[config.mk]
export PLATFORM = asap7
export DESIGN_NAME = scan_index_sequencer
export DESIGN_NICKNAME = d
export VERILOG_FILES = /design/src/rtl/scan_index_sequencer.sv
export SDC_FILE = /design/constraint.sdc
export NUM_CORES = 1
export LEC_CHECK = 0
export BUFFER_PORTS_ARGS = -buffer_cell BUFx2_ASAP7_75t_R
export CAP_MARGIN = 20
export CORE_ASPECT_RATIO = 0.8
export CORE_UTILIZATION = 40
export CORNER = TC
export CTS_CLUSTER_DIAMETER = 5
export DETAILED_ROUTE_END_ITERATION = 8
export PLACE_DENSITY = 0.72
export SETUP_SLACK_MARGIN = 5.0
export SYNTH_ARGS = -nofsm -noshare
export SYNTH_HDL_FRONTEND = slang
export SYNTH_SLANG_ARGS = --single-unit
[constraint.sdc]
# times in ps, capacitances in fF
create_clock -name clk -period 920 [get_ports clk]
set_input_delay 230 -clock clk [delete_from_list [all_inputs] [get_ports clk]]
set_output_delay 230 -clock clk [all_outputs]
set_load 3 [all_outputs]
[src/rtl/scan_index_sequencer.sv]
// ---------------------------------------------------------------------------
// scan_index_sequencer
//
// Produces the 3-bit select index for a downstream 3-to-8 one-hot decoder
// that drives LED or keypad rows. The index steps upward through channels
// 0..7. Channels whose mask bit is low are skipped. Each channel is held
// for a programmable dwell time. The block can scan continuously or make
// a single sweep and then stop.
//
// Ports:
//   clk        - system clock; the only clock in the block
//   rst        - synchronous, active-high reset
//   start      - begin scanning; only looked at while idle
//   stop       - abort scanning; the block is idle after the next edge
//   hold       - freeze the dwell counter and sel while high
//   mode       - 0 = continuous scan, 1 = single sweep
//   dwell      - cycles per channel; a value of 0 behaves like 1
//   mask       - per-channel enable; bit i high means channel i is scanned
//   sel        - current channel index (registered)
//   sel_valid  - sel is an actively driven channel (registered)
//   busy       - block is not idle (registered)
//   sweep_done - one-cycle pulse when a full pass over the enabled
//                channels completes (registered)
// ---------------------------------------------------------------------------
module scan_index_sequencer #(
  parameter int DWELL_W = 8
) (
  input  logic               clk,
  input  logic               rst,
  input  logic               start,
  input  logic               stop,
  input  logic               hold,
  input  logic               mode,
  input  logic [DWELL_W-1:0] dwell,
  input  logic [7:0]         mask,
  output logic [2:0]         sel,
  output logic               sel_valid,
  output logic               busy,
  output logic               sweep_done
);

  typedef enum logic {
    IDLE  = 1'b0,
    DWELL = 1'b1
  } state_t;

  state_t             state, state_n;
  logic [DWELL_W-1:0] cnt, cnt_n;
  logic [2:0]         sel_n;
  logic               sel_valid_n;
  logic               busy_n;
  logic               sweep_done_n;

  logic [2:0]         nxt_idx;
  logic [2:0]         low_idx;
  logic               wrap;
  logic [DWELL_W-1:0] load_val;

  // Search upward from cur+1 with wrap-around and return the first enabled
  // channel. The final step (k = 8) lands back on cur itself. That is how a
  // single enabled channel selects itself again.
  function automatic logic [2:0] next_index(input logic [2:0] cur,
                                            input logic [7:0] m);
    logic [2:0] idx;
    logic       found;
    next_index = cur;
    found      = 1'b0;
    for (int k = 1; k <= 8; k++) begin
      idx = cur + 3'(k);
      if (!found && m[idx]) begin
        next_index = idx;
        found      = 1'b1;
      end
    end
  endfunction

  // Return the lowest enabled channel. Scanning downward lets the lowest
  // set bit be the last one written.
  function automatic logic [2:0] lowest_index(input logic [7:0] m);
    lowest_index = 3'd0;
    for (int k = 7; k >= 0; k--) begin
      if (m[k]) lowest_index = 3'(k);
    end
  endfunction

  // Decode the candidate next channel and the counter reload value.
  // A requested dwell of 0 is treated as 1, so the reload value is 0 in
  // both cases. A wrap means the search came back to or below the current
  // index, which is the end of a pass.
  always_comb begin
    nxt_idx  = next_index(sel, mask);
    low_idx  = lowest_index(mask);
    wrap     = (nxt_idx <= sel);
    load_val = (dwell == '0) ? '0 : dwell - DWELL_W'(1);
  end

  // Next-state and next-output logic. By default everything holds and
  // sweep_done drops, so the pulse lasts one cycle. In DWELL the checks run
  // in this order: stop, then hold, then counting down, then the channel
  // advance. This order makes stop beat an advance that falls in the same
  // cycle.
  always_comb begin
    state_n      = state;
    cnt_n        = cnt;
    sel_n        = sel;
    sel_valid_n  = sel_valid;
    busy_n       = busy;
    sweep_done_n = 1'b0;

    unique case (state)
      IDLE: begin
        if (start && !stop && (mask != 8'h00)) begin
          state_n     = DWELL;
          sel_n       = low_idx;
          cnt_n       = load_val;
          sel_valid_n = 1'b1;
          busy_n      = 1'b1;
        end
      end

      DWELL: begin
        if (stop) begin
          state_n     = IDLE;
          sel_valid_n = 1'b0;
          busy_n      = 1'b0;
        end else if (hold) begin
          state_n = DWELL;
        end else if (cnt != '0) begin
          cnt_n = cnt - DWELL_W'(1);
        end else if (mask == 8'h00) begin
          state_n     = IDLE;
          sel_valid_n = 1'b0;
          busy_n      = 1'b0;
        end else if (!wrap) begin
          sel_n = nxt_idx;
          cnt_n = load_val;
        end else if (!mode) begin
          sel_n        = nxt_idx;
          cnt_n        = load_val;
          sweep_done_n = 1'b1;
        end else begin
          state_n      = IDLE;
          sel_valid_n  = 1'b0;
          busy_n       = 1'b0;
          sweep_done_n = 1'b1;
        end
      end

      default: begin
        state_n     = IDLE;
        sel_valid_n = 1'b0;
        busy_n      = 1'b0;
      end
    endcase
  end

  // State and output registers. Reset is synchronous and overrides every
  // other input, including in the middle of a sweep.
  always_ff @(posedge clk) begin
    if (rst) begin
      state      <= IDLE;
      cnt        <= '0;
      sel        <= 3'd0;
      sel_valid  <= 1'b0;
      busy       <= 1'b0;
      sweep_done <= 1'b0;
    end else begin
      state      <= state_n;
      cnt        <= cnt_n;
      sel        <= sel_n;
      sel_valid  <= sel_valid_n;
      busy       <= busy_n;
      sweep_done <= sweep_done_n;
    end
  end

endmodule

* Word level (Yosys, flattened, before mapping)
Cells that the tools add are included.
Operators by class: add/sub/neg operators 9, multiply operators 0, div/mod/pow operators 0, order comparisons 9, equal/unequal tests 12, shifts and indexed selects 0, multiplexer cells 73, bitwise operators 1, reductions and logical operators 25
Operators with widths (count):
- 3-bit two-way mux | 23
- 8-bit two-way mux | 8
- 3-bit by 4-bit < comparator with 1-bit output, second input constant | 8
- 1-bit two-way mux | 30
- 1-bit binary-select mux with 3-bit select | 8
- 8-bit logical NOT | 2
- 8-bit case mux with 2 select lines | 1
- 8-bit nonzero test | 2
- 8-bit by 1-bit subtractor with 8-bit output, second input constant | 2
- 3-bit adder, second input constant | 4
- 3-bit != test, second input constant | 4
- 2-bit != test, second input constant | 5
- 5-bit AND reduction | 2
- 1-bit logical AND | 9
- 1-bit logical NOT | 8
- 4-bit by 3-bit != test with 1-bit output, second input constant | 2
- 3-bit by 2-bit adder with 3-bit output, second input constant | 2
- 3-bit case mux with 2 select lines | 1
- 6-bit AND reduction | 1
- 6-bit OR reduction | 1
- 4-bit by 2-bit != test with 1-bit output, second input constant | 1
- 1-bit case mux with 2 select lines | 2
- 3-bit by 1-bit adder with 3-bit output, second input constant | 1
- 3-bit less-or-equal comparator | 1
- 1-bit inverter | 1
Word-level totals: bits in registers 14, bits in latches 0, bits in writable memories 0, bits in read-only memories 0, input port bits 22, output and inout port bits 6, logic and storage cells 134, memories kept 0

* Logic depth before layout (Yosys ltp)
Gate-level depths: netlist of the first run.
depth in word-level cells 32, depth in mapped cells 14, depth with buffers taken out 11

* Worst setup path before layout of the first run
OpenSTA, ideal clock, no wires.
path kind input-to-reg, start point input mask[4], end point register cnt[1], setup time 20.2 ps, data arrival time 612.1 ps, data required time 899.8 ps, slack 287.7 ps, stages 14, buffers on the path 3, cells stage by stage BUFx2 > NAND2x1 > OA21x2 > OA22x2 > AND4x1 > BUFx3 > AND4x2 > OAI21x1 > OA211x2 > AO21x1 > AO31x2 > BUFx6f > AOI21x1 > OA211x2
Between the ends: word-level cells in the longest chain between the ends 31, elaborated cells on any way between the ends 59, those cells by class 1 x order compare; 3 x eq/ne; 37 x mux; 18 x reduce/logical
RTL lines:
- start: declaration | line 35 | input logic [7:0] mask,
- 1-bit binary-select mux with 3-bit select | line 70 | if (!found && m[idx]) begin
- 1-bit two-way mux (not written as such) | line 70
- 1-bit two-way mux | line 70
- 1-bit logical NOT | line 70
- 1-bit logical AND | line 70
- 1-bit two-way mux | line 70
- 1-bit logical NOT | line 70
- 1-bit logical AND | line 70
- [15 not listed]
- 3-bit two-way mux | line 70
- 3-bit less-or-equal comparator | line 93 | wrap = (nxt_idx <= sel);
- 8-bit two-way mux | line 134 | end else if (!wrap) begin
- 8-bit two-way mux | line 130 | end else if (mask == 8'h00) begin
- 8-bit two-way mux | line 128 | end else if (cnt != '0) begin
- 8-bit two-way mux | line 126 | end else if (hold) begin
- 8-bit two-way mux | line 122 | if (stop) begin
- 8-bit case mux with 2 select lines | line 110 | unique case (state)
- end signal: assignment | line 169 | cnt <= cnt_n;
- end: declaration | line 48 | logic [DWELL_W-1:0] cnt, cnt_n;
Several ways; a longest one is shown, not always the timed one. The select of a mux whose other input is x is not followed. A chain may end at the register's enable or synchronous reset.

* Worst setup path in the final report of the first run
start point register sel[1], end point register cnt[3]
Between the ends: word-level cells in the longest chain between the ends 32, elaborated cells on any way between the ends 61, those cells by class 7 x add/sub; 1 x order compare; 1 x eq/ne; 37 x mux; 15 x reduce/logical
RTL lines:
- start: declaration | line 36 | output logic [2:0] sel,
- start signal: assignment | line 170 | sel <= sel_n;
- 3-bit by 1-bit adder with 3-bit output | line 69 | idx = cur + 3'(k);
- 1-bit binary-select mux with 3-bit select | line 70
- 1-bit two-way mux (not written as such) | line 70
- 1-bit two-way mux | line 70
- 1-bit logical NOT | line 70
- 1-bit logical AND | line 70
- 1-bit two-way mux | line 70
- 1-bit logical NOT | line 70
- [16 not listed]
- 3-bit two-way mux | line 70
- 3-bit less-or-equal comparator (*) | line 93
- 8-bit two-way mux | line 134
- 8-bit two-way mux | line 130
- 8-bit two-way mux | line 128
- 8-bit two-way mux | line 126
- 8-bit two-way mux | line 122
- 8-bit case mux with 2 select lines | line 110
Mark *: on every way between the ends. The rest lies on a longest branch, timed or not. The select of a mux whose other input is x is not followed.

==> results_dict.tcl, run 1 <==
set metrics [dict create \
    fin_util 0.456 \
    r2r-start "sel[1]" \
    dieWidth_microns 11.9 \
    place_congestion 0.590 \
    avgSynthCellArea_sq_um 0.117 \
    crit_chain "INVx1 > OA211x2 > OR3x1 > AND4x1 > OA211x2 > OAI22x1 > OA31x2 > OAI21x1 > AO31x2 > AOI21x1 > OA211x2" \
    cp_top_family "compound AO/OA/AOI/OAI gates" \
    post-route-period-util 0.696 \
    power_per_cell_area_nw_per_um2 2860 \
    wl_m3_microns 305 \
    dpl_cell_area_sq_um 33.5 \
    port_buffers 27 \
    cts_hold_buf 0 \
    cp-start-kind "flop" \
    yosysUniqueCellTypes 38 \
    cts_buffers 3 \
    htree_levels 1 \
    antenna_cells 0 \
    multi_input_area_sq_um 24.6 \
    rr_endpoint "cnt[3]" \
    synth_area_sq_um 31.2 \
    crit_path_end "cnt[3]" \
    fin_tns_setup_ps 0 \
    grt_pass1_vias 2324 \
    rows 28 \
    drtIter0Drc 130 \
    whs_ps 61.7 \
    startpoint "sel[1]" \
    start_util 0.421 \
    num_vias 2646 \
    crit_top_cell "OA211x2" \
    max_cap_violations 0 \
    peakVddDrop_mv 0.541 \
    wl_per_cell_microns 2.04 \
    dp_hpwl_microns 537 \
    clk_path_buf_depth 2 \
    yosys.area.top_type "DFFHQNx1" \
    cts_tree "done" \
    fillers 408 \
    synthCells 268 \
    synth_ff_type "DFFHQNx1" \
    relSlewSlack 0.417 \
    ant_nets 0 \
    outcome "finished, final reports clean" \
    end_kind "flop" \
    path_class "reg2reg" \
    insertion_delay_ps 44 \
    final_hold_viol_count 0 \
    die_y_microns 9.91 \
    cp.required_ps 953 \
    ys_ff_latch 14 \
    firstDrtPassIters 4 \
    die_area_sq_um 118 \
    grt_max_degree 24 \
    area_delta_synth_final_pct 8.45 \
    fin_area_sq_um 33.9 \
    grt-ovfl-total 0 \
    cts_setup_buffers 0 \
    path_max_fanout 20 \
    wl_m2_microns 288 \
    core-area_sq_um 74.3 \
    slowest_delay_ps 126 \
    reg2regPathDepth 11 \
    cp_slowest_cell "DFFHQNx1" \
    synth_area_leaders "DFFHQNx1 13%, OA211x2 8.2%, NAND2x1 5.3%" \
    period_needed_ps 640 \
    worstMarginPinSlew_ps 186 \
    vias_per_cell 7.76 \
    netlist_top_cells_count "26 x INVx1, 22 x OA211x2, 19 x NAND2x1" \
    crit_cells 11 \
    clock_sinks 14 \
    seq_area_frac_synth 0.131 \
    drc 0 \
    ys_warn_count 1 \
    hold_class "reg2reg" \
    layout.nets 308 \
    grt_setup_unrepaired "false" \
    wl_m4_microns 84 \
    post-synth-top-count-cell "INVx1" \
    fin_skew_ps 3.22 \
    post_cts_resized 0 \
    reg2reg_slack_ps 280 \
    crit_buf_inv 1 \
    drv_slew 0 \
    drt_wl_total_microns 697 \
    setup_viol 0 \
    critical_path_arrival_ps 673 \
    drive_gt1_frac 0.396 \
    synth_top_area_frac 0.131 \
    grtUsageTotal 0.0714 \
    finalPower_uw 97.0 \
    cts-root-buf "BUFx2" \
    fmax_mhz 1560 \
    syn_nets 290 \
    clk_pin_slew_ps 28 \
    grt_pass1_wl_mm 1.11 \
    synth-async-reset-ratio 0 \
    ios 28 \
    register_area_sq_um 4.08 \
    p_leak_nw 25.7 \
]
==> report_power, final <==
part           leakage (nW)  switching (mW)  internal (mW)
registers              3.15         0.00422         0.0208
logic                  22.2          0.0316         0.0285
clock network         0.341         0.00649        0.00534
==> through the flow <==
step	setup WS (ps)	instances
after floorplan	288	268
after global placement	244	337
after detailed placement	237	337
after CTS	285	341
after global routing	257	341
final	280	341
==> worst register-to-register path, stage by stage, from the launching register on <==
cell      delay (ps)
DFFHQNx1         126
INVx1             86
OA211x2           77
OR3x1             39
AND4x1            46
OA211x2           59
OAI22x1           18
OA31x2            41
OAI21x1           14
AO31x2            44
AOI21x1           41
OA211x2           37
==> worst min path at each step <==
stage                end  slack, ps  from  depth (start not counted)
global placement    busy         63  busy                          1
floorplan           busy         59  busy                          1
global route        busy         64  busy                          1
CTS                 busy         63  busy                          1
detailed placement  busy         62  busy                          1
finish              busy         62  busy                          1
==> cells in the final DEF, fill, tap and decap left out, types with 3 or more instances in the layout <==
cell and count:
AND2x2 17, AND3x1 10, AND4x1 4, AO211x2 5
AO21x1 17, AO221x1 11, AO22x1 7, AO32x1 4
AOI211x1 3, AOI21x1 6, AOI221x1 4, AOI22x1 3
BUFx2 30, DFFHQNx1 14, INVx1 26, NAND2x1 19
NAND3x1 3, NOR2x1 8, OA211x2 22, OA21x2 10
OAI21x1 8, OR2x2 7, OR3x1 17, OR4x1 4
XNOR2x2 9
==> kinds of logic (layout without fill, tap and decap cells) <==
kind of cell    Yosys count  count (layout)  synth area share
compound gates          107             107             0.448
xor+xnor                 11              11            0.0569
buf+inv                  42              59            0.0817
flops                    14              14             0.131
simple gates             94              94             0.283
==> sequential cells by signal, indices dropped and copies added, names as in the netlist <==
register,count
sel,3
sweep_done,1
state,1
cnt,8
busy,1
==> cell type report <==
class                      count  area share
multi-input combinational    212       0.726
tap                           56      0.0482
inverter                      28      0.0370
timing repair buffer          27      0.0581
sequential                    14       0.120
clock buffer                   4     0.00990
==> per-layer routing <==
metal | global-route usage | part of all wire | vias to the layer above
M1 | - | - | 1035
M2 | 0.186 | 0.41 | 1403
M3 | 0.128 | 0.44 | 185
M4 | 0.0180 | 0.12 | 23
M5 | 0.0160 | 0.027 | 0
M6 | 0 | 0 | 0
M7 | 0 | 0 | -
(Power assumes the default switching activity.)
==> inputs of run 2 (changes only) <==
Settings changed: PLACE_DENSITY 0.72 to 0.74.
Clock period 920 ps to 548 ps, I/O delays scaled along.
==> results_dict.tcl, run 2 (synthesized netlist as in run 1, its figures left out) <==
set metrics [dict create \
    dieWidth_microns 11.9 \
    cp-start-kind "flop" \
    fillers 420 \
    fin_util 0.489 \
    instances_no_fill 367 \
    critical_path_arrival_ps 556 \
    drt_wl_total_microns 706 \
    top_regs "cnt (8), sel (3)" \
    worstMarginPinSlew_ps 102 \
    p_leak_nw 29.5 \
    relSlewSlack 0.681 \
    cts-root-buf "BUFx2" \
    regMostFlops "cnt" \
    ant_nets 0 \
    comb_power_share 0.675 \
    period_needed_ps 524 \
    grtUsageTotal 0.0723 \
    antenna_cells 0 \
    drive_gt1_frac 0.447 \
    end_kind "flop" \
    setup_ws_ps 23.6 \
    firstDrtPassIters 4 \
    grt_pass1_vias 2393 \
    internal_power_uw 96.5 \
    max_cap_violations 0 \
    grt_pass1_wl_mm 1.12 \
    layout.nets 335 \
    clock_power_share 0.092 \
    cp.required_ps 579 \
    grt_max_degree 24 \
    ios 28 \
    p_seq_frac 0.233 \
    port_buffers 27 \
    area_delta_synth_final_pct 16.2 \
    drv_slew 0 \
    largest_register_ffs 8 \
    outcome "finished, final reports clean" \
    cts_hold_buf 0 \
    slowest_delay_ps 86 \
    path_max_fanout 15 \
    crit_buf_inv 2 \
    final_cell_mix "30 x BUFx2, 26 x INVx1, 24 x BUFx3" \
    peakVddDrop_mv 0.895 \
    cts_setup_buffers 0 \
    num_vias 2789 \
    hold_class "reg2reg" \
    grt-ovfl-total 0 \
    fin_skew_ps 3.09 \
    drtIter0Drc 146 \
    die_y_microns 9.91 \
    cts_tree "done" \
    htree_levels 1 \
    core-area_sq_um 74.3 \
    crit_chain "INVx1 > OA211x2 > OR3x1 > AND4x1 > BUFx3 > AO31x2 > AO21x1 > OA211x2 > AO21x1 > AO31x2 > AOI21x1 > OA211x2" \
    final_hold_viol_count 0 \
    fmax_mhz 1910 \
    clk_path_buf_depth 2 \
    finalPower_uw 168 \
    insertion_delay_ps 43 \
    path_class "reg2reg" \
    dp_hpwl_microns 563 \
    cts_buffers 3 \
    clk_pin_slew_ps 26 \
    layout_commonest_cell "BUFx2" \
    place_congestion 0.574 \
    dpl_cell_area_sq_um 36.1 \
    fin_area_sq_um 36.3 \
    sw_frac_of_total 0.427 \
    cp_top_family "compound AO/OA/AOI/OAI gates" \
    post-route-period-util 0.957 \
    die_area_sq_um 118 \
    wl_per_cell_microns 1.92 \
    start_util 0.421 \
    setup_viol 0 \
    rows 28 \
    crit_top_cell "OA211x2" \
    post_cts_resized 0 \
    grt_setup_unrepaired "false" \
    clock_sinks 14 \
    cp_slowest_cell "DFFHQNx1" \
    dp_slack_ps -3.89 \
    drc 0 \
    dp.cells 364 \
    vias_per_cell 7.60 \
    power_per_cell_area_nw_per_um2 4640 \
    p_sw_uw 71.9 \
]
## run 2: worst paths after layout
check        endpoint  cells past startpoint  startpoint  slack [ps]
max            cnt[2]                     12      sel[1]          24
min              busy                      1        busy          63
max reg2reg    cnt[2]                     12      sel[1]          24
min reg2reg      busy                      1        busy          63
## run 2: power by group through the flow
stage                     Clock, mW  Sequential (mW)  Combinational, mW
after detailed placement          0           0.0404              0.112
after floorplan                   0           0.0395             0.0938
final                        0.0155           0.0392              0.114
after CTS                    0.0156           0.0391              0.113
after global routing         0.0167           0.0394              0.118
after global placement            0           0.0404              0.112
## run 2: area by class of cell
cell class,count,area [sq um],share of cell area
well taps,56,1.63,0.0450
flip-flops and latches,14,4.08,0.112
inverters,28,1.25,0.0345
clock buffers,3,0.219,0.00602
repair buffers,54,4.51,0.124
multi-input cells,212,24.6,0.678
## run 2: worst reg2reg max path: stages, from the launching register on
cell and delay, ps:
DFFHQNx1 86, INVx1 42, OA211x2 59, OR3x1 40, AND4x1 35, BUFx3 32
AO31x2 19, AO21x1 22, OA211x2 32, AO21x1 24, AO31x2 40, AOI21x1 43
OA211x2 39
## run 2: stage by stage
stage,TNS [ps],hold WS [ps]
after floorplan,0,58.6
after global placement,-11.0,63.5
after detailed placement,-18.4,62.8
after CTS,0,63.3
after global routing,0,65.7
final,0,62.8
## run 2: metal layers
metal / up-vias / track usage / wire (microns)
M3: 193 / 0.128 / 309
M4: 27 / 0.0160 / 87
M2: 1481 / 0.192 / 285
M5: 0 / 0.0177 / 24
M6: 0 / 0 / 0
M1: 1088 / - / -
M7: - / 0 / 0
==> inputs of run 3 (changes only) <==
Settings changed: CORE_ASPECT_RATIO 0.8 to 1.25.
==> results_dict.tcl, run 3 (synthesized netlist as in run 1, its figures left out) <==
set metrics [dict create \
    outcome "finished, final reports clean" \
    crit_top_cell "OA211x2" \
    cp-start-kind "flop" \
    fmax_mhz 1910 \
    sw_frac_of_total 0.420 \
    dp_hpwl_microns 566 \
    p_leak_nw 28.8 \
    grt_max_degree 18 \
    grtUsageTotal 0.0727 \
    place_congestion 0.620 \
    post-route-period-util 0.953 \
    ios 28 \
    max_cap_violations 0 \
    power_per_cell_area_nw_per_um2 4670 \
    p_sw_uw 71.4 \
    peakVddDrop_mv 1.16 \
    ant_nets 0 \
    clk_pin_slew_ps 27 \
    top_regs "cnt (8), sel (3)" \
    fin_skew_ps 3.05 \
    area_delta_synth_final_pct 16.6 \
    hold_class "reg2reg" \
    final_cell_mix "30 x BUFx2, 26 x INVx1, 22 x OA211x2, 22 x BUFx3, 19 x NAND2x1" \
    slowest_delay_ps 79 \
    cp_slowest_cell "DFFHQNx1" \
    clock_sinks 14 \
    post_cts_resized 0 \
    dieWidth_microns 9.91 \
    period_needed_ps 522 \
    path_class "reg2reg" \
    worstMarginPinSlew_ps 99.9 \
    largest_register_ffs 8 \
    layout.nets 331 \
    cts_buffers 3 \
    relSlewSlack 0.688 \
    drtIter0Drc 48 \
    antenna_cells 0 \
    grt_pass1_wl_mm 1.15 \
    wl_per_cell_microns 1.79 \
    die_y_microns 11.9 \
    end_kind "flop" \
    internal_power_uw 98.7 \
    path_max_fanout 13 \
    cp_top_family "compound AO/OA/AOI/OAI gates" \
    cp.required_ps 580 \
    clk_path_buf_depth 2 \
    drt_wl_total_microns 679 \
    port_buffers 27 \
    vias_per_cell 7.01 \
    p_seq_frac 0.229 \
    start_util 0.411 \
    crit_chain "INVx1 > OA211x2 > OR3x1 > AND4x1 > BUFx3 > AO31x2 > AO21x1 > OA211x2 > AO21x1 > AO31x2 > AOI21x1 > OA211x2" \
    setup_viol 0 \
    finalPower_uw 170 \
    drv_slew 0 \
    htree_levels 1 \
    core-area_sq_um 76.1 \
    critical_path_arrival_ps 555 \
    drc 0 \
    grt_setup_unrepaired "false" \
    fin_tns_setup_ps 0 \
    die_area_sq_um 118 \
    grt-ovfl-total 0 \
    firstDrtPassIters 4 \
    regMostFlops "cnt" \
    insertion_delay_ps 43 \
    cts_tree "done" \
    num_vias 2665 \
    clock_power_share 0.113 \
    cts_hold_buf 0 \
    cts_setup_buffers 0 \
    cts-root-buf "BUFx2" \
    layout_commonest_cell "BUFx2" \
    comb_power_share 0.658 \
    drive_gt1_frac 0.442 \
    crit_buf_inv 2 \
    grt_pass1_vias 2595 \
    final_hold_viol_count 0 \
    rows 36 \
]
==> run 3: changes by cell type in the layout (fill, tap and decap cells not counted) <==
cell,change
BUFx6f,-2
BUFx4f,+1
BUFx3,-2
==> run 3: area by class of cell <==
type / count / area (sq um)
multi-input cells: 212 / 24.6
clock buffers: 4 / 0.335
well taps: 72 / 2.10
flip-flops and latches: 14 / 4.08
fillers: 385 / 39.7
inverters: 28 / 1.25
repair buffers: 50 / 4.04
==> run 3: final timing paths <==
kind	from	endpoint	slack, ps	depth (start not counted)
setup reg to reg	sel[1]	cnt[6]	26	12
hold reg to reg	busy	busy	62	1
hold / removal	busy	busy	62	1
setup / recovery	sel[1]	cnt[6]	26	12
==> run 3: metrics by stage <==
stage	worst slack, ps	hold slack, ps	std cells	utilization	instance area (sq um)
global placement	6.57	61.9	376	0.474	36.1
CTS	27.1	62.8	380	0.479	36.4
floorplan	8.67	58.6	268	-	31.2
global route	11.2	66.7	380	0.479	36.4
finish	25.5	62.2	380	0.479	36.4
detailed placement	1.78	63.1	376	0.474	36.1
==> run 3: power by group through the flow <==
stage	sequential, mW	combinational [mW]	clock [mW]
2_1_floorplan	0.0395	0.0938	0
3_3_place_gp	0.0401	0.110	0
3_5_place_dp	0.0402	0.111	0
4_1_cts	0.0389	0.111	0.0195
5_1_grt	0.0393	0.116	0.0202
6_report	0.0389	0.112	0.0192
==> run 3: metal layers <==
metal | global-route usage | up-vias | routed length (microns)
M3 | 0.174 | 148 | 377
M2 | 0.143 | 1409 | 229
M6 | 0 | 0 | 0
M1 | - | 1082 | -
M4 | 0.0131 | 26 | 47
M5 | 0.0171 | 0 | 24
M7 | 0 | - | 0
==> run 3: worst reg2reg max path, stage delays in order (launching register included) <==
cell and delay [ps]:
DFFHQNx1 79, INVx1 52, OA211x2 68, OR3x1 39, AND4x1 32, BUFx3 30
AO31x2 20, AO21x1 22, OA211x2 32, AO21x1 24, AO31x2 38, AOI21x1 38
OA211x2 37
